==> src/rtl/prefix_subtractor_pipe.sv <==
// Pipelined Kogge-Stone subtractor: A - B as A + ~B + 1 with a registered setup stage,
// one register per prefix level and a registered sum/flag stage behind a valid/ready handshake.
`ifndef LEN_DATA
`define LEN_DATA 32
`endif

module prefix_subtractor_pipe #(
   parameter int WIDTH = `LEN_DATA,
   parameter int LOG2W = $clog2(WIDTH),
   parameter int TAG_W = 5
) (
   input  logic             clk,
   input  logic             rst,
   input  logic             in_valid,
   output logic             in_ready,
   input  logic [WIDTH-1:0] in_a,
   input  logic [WIDTH-1:0] in_b,
   input  logic [TAG_W-1:0] in_tag,
   output logic             out_valid,
   input  logic             out_ready,
   output logic [WIDTH-1:0] out_diff,
   output logic             out_borrow,
   output logic             out_ovf,
   output logic             out_zero,
   output logic [TAG_W-1:0] out_tag
);

   // Index 0 is the setup stage, index k holds the result of prefix level k.
   logic [LOG2W:0][WIDTH-1:0]   g_q, g_d;
   logic [LOG2W-1:0][WIDTH-1:0] p_q, p_d;
   logic [LOG2W:0][WIDTH-1:0]   x_q, x_d;
   logic [LOG2W:0]              v_q, v_d;
   logic [LOG2W:0]              sa_q, sa_d;
   logic [LOG2W:0]              sb_q, sb_d;
   logic [LOG2W:0][TAG_W-1:0]   tag_q, tag_d;

   logic             out_valid_q, out_valid_d;
   logic [WIDTH-1:0] diff_q, diff_d;
   logic             borrow_q, borrow_d;
   logic             ovf_q, ovf_d;
   logic             zero_q, zero_d;
   logic [TAG_W-1:0] otag_q, otag_d;

   logic en;

   always_comb begin
      en          = ~out_valid_q | out_ready;
      g_d         = g_q;
      p_d         = p_q;
      x_d         = x_q;
      v_d         = v_q;
      sa_d        = sa_q;
      sb_d        = sb_q;
      tag_d       = tag_q;
      out_valid_d = out_valid_q;
      diff_d      = diff_q;
      borrow_d    = borrow_q;
      ovf_d       = ovf_q;
      zero_d      = zero_q;
      otag_d      = otag_q;

      if (en) begin
         // Carry-in of 1 is folded into bit 0's generate so the prefix tree needs no cin.
         g_d[0]    = in_a & ~in_b;
         p_d[0]    = in_a ^ ~in_b;
         x_d[0]    = in_a ^ ~in_b;
         g_d[0][0] = g_d[0][0] | p_d[0][0];
         v_d[0]    = in_valid;
         sa_d[0]   = in_a[WIDTH-1];
         sb_d[0]   = in_b[WIDTH-1];
         tag_d[0]  = in_tag;

         // Bits below the level distance see zero from the shift and pass through.
         for (int k = 1; k <= LOG2W; k++) begin
            g_d[k]   = g_q[k-1] | (p_q[k-1] & (g_q[k-1] << (1 << (k-1))));
            x_d[k]   = x_q[k-1];
            v_d[k]   = v_q[k-1];
            sa_d[k]  = sa_q[k-1];
            sb_d[k]  = sb_q[k-1];
            tag_d[k] = tag_q[k-1];
         end
         for (int k = 1; k < LOG2W; k++) begin
            p_d[k] = p_q[k-1] & ((p_q[k-1] << (1 << (k-1))) |
                                 ~({WIDTH{1'b1}} << (1 << (k-1))));
         end

         out_valid_d = v_q[LOG2W];
         diff_d      = x_q[LOG2W] ^ {g_q[LOG2W][WIDTH-2:0], 1'b1};
         borrow_d    = ~g_q[LOG2W][WIDTH-1];
         ovf_d       = (sa_q[LOG2W] ^ sb_q[LOG2W]) & (diff_d[WIDTH-1] ^ sa_q[LOG2W]);
         zero_d      = ~|diff_d;
         otag_d      = tag_q[LOG2W];
      end
   end

   always_ff @(posedge clk) begin
      if (rst) begin
         g_q         <= '0;
         p_q         <= '0;
         x_q         <= '0;
         v_q         <= '0;
         sa_q        <= '0;
         sb_q        <= '0;
         tag_q       <= '0;
         out_valid_q <= 1'b0;
         diff_q      <= '0;
         borrow_q    <= 1'b0;
         ovf_q       <= 1'b0;
         zero_q      <= 1'b0;
         otag_q      <= '0;
      end else begin
         g_q         <= g_d;
         p_q         <= p_d;
         x_q         <= x_d;
         v_q         <= v_d;
         sa_q        <= sa_d;
         sb_q        <= sb_d;
         tag_q       <= tag_d;
         out_valid_q <= out_valid_d;
         diff_q      <= diff_d;
         borrow_q    <= borrow_d;
         ovf_q       <= ovf_d;
         zero_q      <= zero_d;
         otag_q      <= otag_d;
      end
   end

   assign in_ready   = en;
   assign out_valid  = out_valid_q;
   assign out_diff   = diff_q;
   assign out_borrow = borrow_q;
   assign out_ovf    = ovf_q;
   assign out_zero   = zero_q;
   assign out_tag    = otag_q;

endmodule

==> config.mk <==
export PLATFORM = asap7
export DESIGN_NAME = prefix_subtractor_pipe
export DESIGN_NICKNAME = d
export VERILOG_FILES = /design/src/rtl/prefix_subtractor_pipe.sv
export SDC_FILE = /design/constraint.sdc
export NUM_CORES = 1
export LEC_CHECK = 0
export ABC_AREA = 0
export BUFFER_PORTS_ARGS = -buffer_cell BUFx2_ASAP7_75t_R
export CAP_MARGIN = 20
export CORE_MARGIN = 1.5
export CORE_UTILIZATION = 62
export CORNER = TC
export CTS_BUF_LIST = BUFx2_ASAP7_75t_R BUFx4_ASAP7_75t_R BUFx8_ASAP7_75t_R
export DETAILED_ROUTE_END_ITERATION = 8
export MAX_ROUTING_LAYER = M5
export PLACE_DENSITY = 0.87
export SLEW_MARGIN = 0
export SYNTH_ARGS = -nofsm -noshare
export SYNTH_HDL_FRONTEND = slang
export SYNTH_SLANG_ARGS = --single-unit
==> constraint.sdc <==
# times in ps, capacitances in fF
create_clock -name clk -period 575 [get_ports clk]
set_input_delay 28.75 -clock clk [delete_from_list [all_inputs] [get_ports clk]]
set_output_delay 28.75 -clock clk [all_outputs]
set_load 3 [all_outputs]
==> impl_metrics.tcl, run 1 <==
set metrics [dict create \
    status "finished, violations left" \
    violations "max-slew violations" \
    drive_gt1_share_pct 41.7 \
    multi_input_area_um2 150 \
    diodes 0 \
    synth_area_per_cell_um2 0.144 \
    routedWlPerCell_um 2.32 \
    synthesis.instances 2356 \
    gp_congestion 0.603 \
    r2r-start "out_valid" \
    ctsHtreeMaxLevel 2 \
    min_path_cells 5 \
    dp_hpwl_um 4130 \
    final_antenna_net_count 0 \
    clock_path_buffers 3 \
    area_growth_syn_to_layout_pct 8.70 \
    viasPerCell 7.95 \
    finalHoldViolations 0 \
    min_period_over_period_pct 78.3 \
    finalSetupViolations 0 \
    cp.required_ps 646 \
    ios 115 \
    wl_um 6360 \
    fin_hold_ws_ps 5.15 \
    syn_nets 2429 \
    coreArea_um2 543 \
    setup_tns_ps 0 \
    ys_types 24 \
    clock_latency_ps 92 \
    cp.arrival_ps 522 \
    place_area_um2 343 \
    cp_top_family "simple AND/OR/NAND/NOR gates" \
    rsz0062_at_grt "no" \
    cp_max_fo 151 \
    slew_headroom_pct -42.4 \
    fmax_ghz 2.22 \
    final-seq-area_um2 167 \
    pwr_density_cell_nw_per_um2 6220 \
    port-buffer-count 114 \
    crit_slowest_cell "OR3x1" \
    initial_core_util_pct 62.6 \
    ys_ff_latch 571 \
    worstRegToRegCells 6 \
    p_sw_share_pct 21.6 \
    fin_crit_ps 450 \
    clock_power_share_pct 38.8 \
    cts.sinks 571 \
    nFillCells 2330 \
    synth_area_um2 340 \
    grt_pass1_vias 19500 \
    initialDrtViolationCount 861 \
    dr.pass1.iters 5 \
    cts_inserted_buffers 60 \
    worst_pin_slew_ps 456 \
    min_from "in_b[31]" \
    grt_overflow_total 0 \
    die_h_um 26.4 \
    endpoint_kind "register" \
    grt_max_degree 152 \
    grt_pass1_wl_um 10000 \
    cp_cell_sequence "NOR2x2, BUFx10, OR3x1, BUFx2, OA21x2, NOR2x1" \
    worstSetupPathType "reg -> reg" \
    ys_warn_count 1 \
    clk_pin_slew_ps 16 \
    grtUsageTotal_pct 13.9 \
    ir_drop_mv 2.62 \
    drc_errors 0 \
    cts_tree "done" \
    slew_violations 119 \
    cts-resized-gates 0 \
    p_int_uw 1800 \
    fin_area_um2 370 \
    r2r-end "g_q[6]" \
    cpPeakStageDelay_ps 69 \
    nets 2590 \
    crit_path_start_kind "register" \
    leakage_uw 0.337 \
    hp-class "in -> reg" \
    p_sw_uw 495 \
    p_seq_share_pct 54.4 \
    root_buffer "BUFx8" \
    combPwrFrac_pct 6.9 \
    min_to "x_q[31]" \
    die_w_um 26.4 \
    seq_area_frac_synth_pct 49.0 \
    rows 86 \
    reg2reg_slack_ps 125 \
    utilization_pct 68.1 \
    die_area_um2 698 \
    vias 21700 \
    finalClockSkew_ps 7.49 \
    worst-path-buf-inv 2 \
    maxCapViolCount 0 \
]
-- layout by cell type (no fill, tap or decap), drive strengths merged --
cell type  netlist  routed
DFFHQN         571     571
OA211          406     406
BUF            188     386
NAND2          257     257
INV            220     229
OA21           153     153
NOR2           143     143
AOI211         129     129
OR3            117     117
OR2             39      39
XOR2            31      31
AND2            31      31
AO22            20      20
AND3            15      15
AO21            12      12
XNOR2           11      11
OR5              5       5
OR4              4       4
AOI21            2       2
OAI21            1       1
NOR3             1       1
-- tightest hold or removal path, stage by stage --
cell and delay [ps]:
BUFx2 14, BUFx2 20, NAND2x1 10, AO22x1 20
AND2x2 18
-- cells in the mapped netlist --
master | instances | area share [%]
NOR3x1 | 1 | 0.047
AOI211x1 | 129 | 6.6
OA21x2 | 153 | 4.6
XOR2x2 | 31 | 1.5
AO21x1 | 12 | 0.31
OR5x1 | 5 | 0.17
INVx2 | 1 | 0.017
INVx1 | 219 | 2.8
XNOR2x2 | 11 | 0.52
NOR2x2 | 1 | 0.043
DFFHQNx1 | 571 | 49
BUFx2 | 187 | 4.0
OAI21x1 | 1 | 0.034
NAND2x1 | 257 | 6.6
NOR2x1 | 142 | 3.7
OA211x2 | 406 | 14
OR2x2 | 39 | 1.0
BUFx3 | 1 | 0.026
AO22x1 | 20 | 0.77
AOI21x1 | 2 | 0.069
OR3x1 | 117 | 3.0
OR4x1 | 4 | 0.12
AND3x1 | 15 | 0.39
AND2x2 | 31 | 0.80
-- power groups by stage --
stage	clock, µW	sequential (µW)	combinational, µW
2_1_floorplan	0	1280	118
3_3_place_gp	0	1290	135
3_5_place_dp	0	1290	138
4_1_cts	892	1250	155
5_1_grt	930	1250	164
6_report	891	1250	158
-- kinds of logic (layout without fill, tap and decap cells) --
family,count (synthesis),in the layout,synth area share [%]
and+or+nand+nor,612,612,15.8
DFF,571,571,49.0
buffers and inverters,408,615,6.87
xor gates and xnor gates,42,42,1.98
AOI/OAI and AO/OA,723,723,26.3
-- how the worst max path moves through the flow --
stage	endpoint	cells past startpoint	slack (ps)	from
6_report	g_q[6]	6	125	out_valid
3_5_place_dp	x_q[0]	7	230	out_valid
5_1_grt	in_ready	4	122	out_valid
3_3_place_gp	x_q[18]	6	232	out_valid
2_1_floorplan	out_zero	5	326	g_q[169]
4_1_cts	in_ready	4	154	out_valid
-- layer usage --
metal | global-route usage, % | wire, µm | vias up
M6 | - | 0 | 0
M5 | 2.00 | 143 | 0
M7 | - | 0 | -
M3 | 21.9 | 3220 | 1331
M1 | - | - | 8460
M2 | 25.9 | 2420 | 11800
M4 | 1.93 | 575 | 145
-- final cells by class --
class | instances | share of cell area [%]
clock buffer | 99 | 4.11
clock inverter | 9 | 0.150
sequential | 571 | 45.0
inverter | 220 | 2.64
timing repair buffer | 287 | 6.07
tap | 172 | 1.36
multi-input combinational | 1377 | 40.6
-- per-stage QoR --
stage / instances / power [µW] / setup slack [ps]
3_3_place_gp: 2474 / 1420 / 232
5_1_grt: 2735 / 2340 / 122
6_report: 2735 / 2300 / 125
2_1_floorplan: 2356 / 1400 / 326
3_5_place_dp: 2474 / 1430 / 230
4_1_cts: 2735 / 2300 / 154
-- registers in the layout, indices dropped and copies added (netlist names) --
name        flops
g_q           192
out_borrow      1
out_diff       32
out_ovf         1
out_tag         5
out_valid       1
out_zero        1
p_q           102
sa_q            6
sb_q            6
tag_q          30
v_q             6
x_q           188
-- what timing repair did --
item / 4_1_cts / 5_1_grt
hold buffers: 153 / 0
setup endpoints to repair: 0 / 0
endpoints found under the hold margin: 90 / 0
setup buffers: 0 / 0
Power figures use the tool's default switching activity.
==> inputs of run 2 (changes only) <==
- ABC_AREA: 0 -> 1
- clock period: 575 -> 461 ps (I/O delays scaled with it)
==> impl_metrics.tcl, run 2 <==
set metrics [dict create \
    wl_um 6600 \
    port-buffer-count 114 \
    worst_pin_slew_ps 315 \
    cp.arrival_ps 492 \
    instances_no_fill 3053 \
    finalPower_uw 2950 \
    coreArea_um2 556 \
    slew_violations 0 \
    wl_m2_um 2580 \
    finalClockSkew_ps 6.36 \
    clock_power_share_pct 39.1 \
    grt_pass1_vias 20900 \
    cts.sinks 571 \
    nFillCells 2441 \
    die_w_um 26.7 \
    initial_core_util_pct 62.5 \
    area_growth_syn_to_layout_pct 9.78 \
    fmax_ghz 2.44 \
    largest_registers "g_q (192), x_q (188), p_q (102)" \
    grtUsageTotal_pct 14.4 \
    finalSetupViolations 0 \
    wl_m3_um 3310 \
    yosysMostFrequentCell "DFFHQNx1" \
    finalHoldViolations 0 \
    crit_path_start_kind "register" \
    dp.cells 2756 \
    vias 22600 \
    ys_warn_count 1 \
    combPwrFrac_pct 8.2 \
    ir_drop_mv 2.55 \
    cp.required_ps 543 \
    cp_cell_sequence "BUFx3, NOR2x2, BUFx10, BUFx24, NAND2x1, AOI21x1, BUFx2" \
    die_h_um 26.7 \
    synth_top_area_share_pct 47.9 \
    final_cell_mix "DFFHQNx1, AO21x1, INVx1, AOI21x1, BUFx2" \
    grt_overflow_total 0 \
    worstSetupPathType "reg -> reg" \
    crit_slowest_cell "BUFx24" \
    final_antenna_net_count 0 \
    p_int_uw 2300 \
    final-seq-area_um2 167 \
    min_period_over_period_pct 89.0 \
    p_sw_uw 648 \
    cts_inserted_buffers 66 \
    layout_commonest_cell "DFFHQNx1" \
    synth-xor-area-share_pct 1.62 \
    clock_latency_ps 88 \
    p_seq_share_pct 52.7 \
    slew_headroom_pct 1.47 \
    gp_congestion 0.621 \
    viasPerCell 7.39 \
    root_buffer "BUFx8" \
    status "finished clean" \
    min_path_cells 4 \
    synth_comb_area_leader "compound AO/OA/AOI/OAI gates" \
    yosys-top-cells-count "DFFHQNx1, AO21x1, INVx1" \
    synthTopCellsByArea "DFFHQNx1, AO21x1, AOI21x1" \
    seq_area_frac_synth_pct 47.9 \
    dr.pass1.iters 4 \
    worst-path-buf-inv 4 \
    utilization_pct 68.6 \
    ys_ff_latch 571 \
    endpoint_kind "register" \
    synthesis.instances 2621 \
    routedWlPerCell_um 2.16 \
    fin_crit_ps 410 \
    drc_errors 0 \
    synthArstFlopShare_pct 0 \
    grt_max_degree 227 \
    hp-class "in -> reg" \
    synth_simple_gate_area_share_pct 8.50 \
    ios 115 \
    rows 87 \
    initialDrtViolationCount 689 \
    leakage_uw 0.357 \
    largest_reg_flops 192 \
    synth_area_um2 347 \
    cp_max_fo 127 \
    clock_path_buffers 3 \
    ys_types 19 \
    rsz0062_at_grt "no" \
    synthFlopType "DFFHQNx1" \
    drive_gt1_share_pct 29.8 \
    setup_tns_ps 0 \
    pwr_density_cell_nw_per_um2 7730 \
    cpPeakStageDelay_ps 69 \
    ctsHtreeMaxLevel 3 \
    top_register "g_q" \
    synth_area_per_cell_um2 0.133 \
    p_sw_share_pct 22.0 \
    cp_top_family "buffers and inverters" \
    die_area_um2 711 \
    cts_tree "done" \
    maxCapViolCount 0 \
    multi_input_area_um2 151 \
    grt_pass1_wl_um 10500 \
    dp_hpwl_um 4320 \
    worstRegToRegCells 7 \
    synth_fa_ha_area_share_pct 0 \
    synth_compound_area_share_pct 33.5 \
    clk_pin_slew_ps 16 \
    synth_top_area_cell "DFFHQNx1" \
    wl_m4_um 566 \
    diodes 0 \
    cp.depth 7 \
    syn_nets 2694 \
    nets 2907 \
]
## run 2: layer usage
| layer | share of wire, % | track usage, % | up-vias |
|---|---|---|---|
| M1 | - | - | 9068 |
| M2 | 39 | 26.8 | 12200 |
| M3 | 50 | 22.8 | 1192 |
| M4 | 8.6 | 1.95 | 126 |
| M5 | 2.1 | 2.27 | 0 |
| M6 | 0 | - | 0 |
| M7 | 0 | - | - |
## run 2: metrics by stage
step | setup slack [ps] | instance area (µm²) | hold WS (ps)
2_1_floorplan | 227 | 347 | 30.6
3_3_place_gp | 116 | 351 | 51.2
3_5_place_dp | 115 | 351 | 51.6
4_1_cts | 76.9 | 381 | 0.347
5_1_grt | 49.3 | 381 | 1.28
6_report | 50.9 | 381 | 5.74
## run 2: kinds of logic after synthesis
group / count (synthesis)
AND/OR/NAND/NOR: 337
buffers and inverters: 530
AO/OA/AOI/OAI: 1148
flip-flops: 571
XOR/XNOR: 35
## run 2: area by class of cell
type / instances / share of cell area (%)
Clock inverter: 4 / 0.0688
Sequential cell: 571 / 43.7
Multi-Input combinational cell: 1520 / 39.7
Tap cell: 174 / 1.33
Clock buffer: 109 / 4.25
Timing Repair Buffer: 331 / 6.99
Inverter: 344 / 3.99
## run 2: tightest hold or removal path, cell delays in order
cell and delay, ps:
BUFx2 15, BUFx2 18, BUFx2 20, OA211x2 30
## run 2: worst paths after layout
kind / slack (ps) / endpoint / start
min: 6 / sa_q[0] / in_a[31]
min reg2reg: 47 / x_q[137] / x_q[105]
max reg2reg: 51 / x_q[6] / out_valid
max: 51 / x_q[6] / out_valid
## run 2: power by group through the flow
stage	registers, µW	clock network (µW)	logic [µW]
6_report	1550	1150	243
3_3_place_gp	1600	0	206
5_1_grt	1550	1200	254
2_1_floorplan	1590	0	181
4_1_cts	1550	1150	239
3_5_place_dp	1600	0	208
## run 2: repair_timing
item,in CTS,in global routing
hold endpoints to repair,117,0
hold buffers,182,0
setup buffers,0,0
resized for setup,0,0
==> inputs of run 3 (changes only) <==
--- a/config.mk
+++ b/config.mk
@@ -8,2 +8,3 @@
 export ABC_AREA = 1
+export ABC_CLOCK_PERIOD_IN_PS = 461
 export BUFFER_PORTS_ARGS = -buffer_cell BUFx2_ASAP7_75t_R
@@ -17,2 +18,3 @@
 export PLACE_DENSITY = 0.87
+export SETUP_SLACK_MARGIN = 5.0
 export SLEW_MARGIN = 0
--- a/constraint.sdc
+++ b/constraint.sdc
@@ -4,2 +4,2 @@
 set_output_delay 23.05 -clock clk [all_outputs]
-set_load 3 [all_outputs]
+set_load 0.5 [all_outputs]
==> impl_metrics.tcl, run 3 (synthesis gave the netlist of run 2 again) <==
set metrics [dict create \
    wl_m2_um 2580 \
    drive_gt1_share_pct 29.6 \
    die_h_um 26.7 \
    violations "max-slew violations" \
    slew_violations 162 \
    die_w_um 26.7 \
    pwr_density_cell_nw_per_um2 7820 \
    finalHoldViolations 0 \
    cts_tree "done" \
    fin_area_um2 381 \
    finalPower_uw 2980 \
    final_cell_mix "DFFHQNx1, AO21x1, INVx1, AOI21x1, BUFx2" \
    cp.arrival_ps 501 \
    ios 115 \
    rows 87 \
    cpPeakStageDelay_ps 100 \
    worstSetupPathType "reg -> reg" \
    grt_overflow_total 0 \
    globalRoutem2Util_pct 26.9 \
    endpoint_kind "register" \
    clock_path_buffers 3 \
    slew_headroom_pct -40.0 \
    clock_latency_ps 88 \
    cts_inserted_buffers 66 \
    r2r-start "out_valid" \
    viasPerCell 7.47 \
    initialDrtViolationCount 678 \
    vias 22700 \
    min_period_over_period_pct 91.3 \
    drc_errors 0 \
    wl_um 6490 \
    hp-class "in -> reg" \
    largest_reg_flops 192 \
    m3_usage_pct 21.9 \
    crit_slowest_cell "BUFx24" \
    port-buffer-count 114 \
    grt_max_degree 197 \
    fmax_ghz 2.38 \
    area_growth_syn_to_layout_pct 9.78 \
    worst-path-buf-inv 2 \
    worst_pin_slew_ps 448 \
    finalClockSkew_ps 5.57 \
    leakage_uw 0.358 \
    cts.sinks 571 \
    cts-resized-gates 0 \
    use_m4_pct 2.00 \
    finalSetupViolations 0 \
    top_usage_layer "M2" \
    nFillCells 2433 \
    crit_path_start_kind "register" \
    die_area_um2 711 \
    wl_m4_um 552 \
    coreArea_um2 556 \
    min_from "in_a[0]" \
    ir_drop_mv 2.86 \
    gp_congestion 0.624 \
    grt_pass1_vias 20800 \
    cp_top_family "buffers and inverters" \
    grt_pass1_wl_um 10400 \
    cp.required_ps 541 \
    rsz0062_at_grt "no" \
    dr.pass1.iters 6 \
    diodes 0 \
    final_antenna_net_count 0 \
    dp_hpwl_um 4290 \
    routedWlPerCell_um 2.13 \
    maxCapViolCount 0 \
    initial_core_util_pct 62.5 \
    ctsHtreeMaxLevel 3 \
    layout_commonest_cell "DFFHQNx1" \
    nets 2898 \
    grtUsageTotal_pct 14.2 \
    cp_cell_sequence "NOR2x2, INVx11, BUFx24, OA211x2" \
    status "finished, violations left" \
    clk_pin_slew_ps 15 \
    wl_m3_um 3190 \
    place_area_um2 351 \
    cp_max_fo 79 \
    final-seq-area_um2 167 \
    top_register "g_q" \
    multi_input_area_um2 151 \
    root_buffer "BUFx8" \
    fin_crit_ps 421 \
    startpoint "out_valid" \
    largest_registers "g_q (192), x_q (188), p_q (102)" \
    setup_tns_ps 0 \
]
## run 3: area by class of cell
class	count	share of cell area, %
tap	174	1.33
timing repair buffer	322	6.79
multi-input combinational	1520	39.7
clock buffer	109	4.47
sequential	571	43.7
inverter	344	4.00
clock inverter	3	0.0535
## run 3: path summary, 6_finish.rpt
| kind | to | cells past startpoint | slack (ps) |
|---|---|---|---|
| setup / recovery | p_q[152] | 4 | 40 |
| hold / removal | g_q[0] | 5 | 7 |
| setup reg to reg | p_q[152] | 4 | 40 |
| hold reg to reg | x_q[189] | 1 | 47 |
## run 3: per-stage QoR
stage	setup WS [ps]	std cells	utilization [%]	hold slack [ps]
final	40.1	3043	68.6	6.53
after global routing	68.9	3043	68.6	1.40
after CTS	115	3042	68.6	0.846
after detailed placement	152	2753	63.1	51.6
after global placement	153	2753	63.1	51.1
after floorplan	227	2621	-	30.6
## run 3: metal layers
metal,up-vias,part of all wire (%)
M7,-,0
M6,0,0
M5,0,2.5
M4,145,8.5
M3,1209,49
M2,12300,40
M1,9049,-
## run 3: worst min-delay path: stages
cell	delay, ps
BUFx2	16
BUFx2	17
BUFx2	19
OAI21x1	19
AOI21x1	12
## run 3: repair_timing
action	in CTS	in global routing
endpoints found under the hold margin	97	0
hold buffers	177	0
setup buffers	0	0
## run 3: power by group
| part | total [µW] | switching [µW] | internal, µW |
|---|---|---|---|
| combinational | 241 | 116 | 125 |
| clock | 1190 | 495 | 694 |
| sequential | 1550 | 30.7 | 1520 |
| total | 2980 | 642 | 2340 |
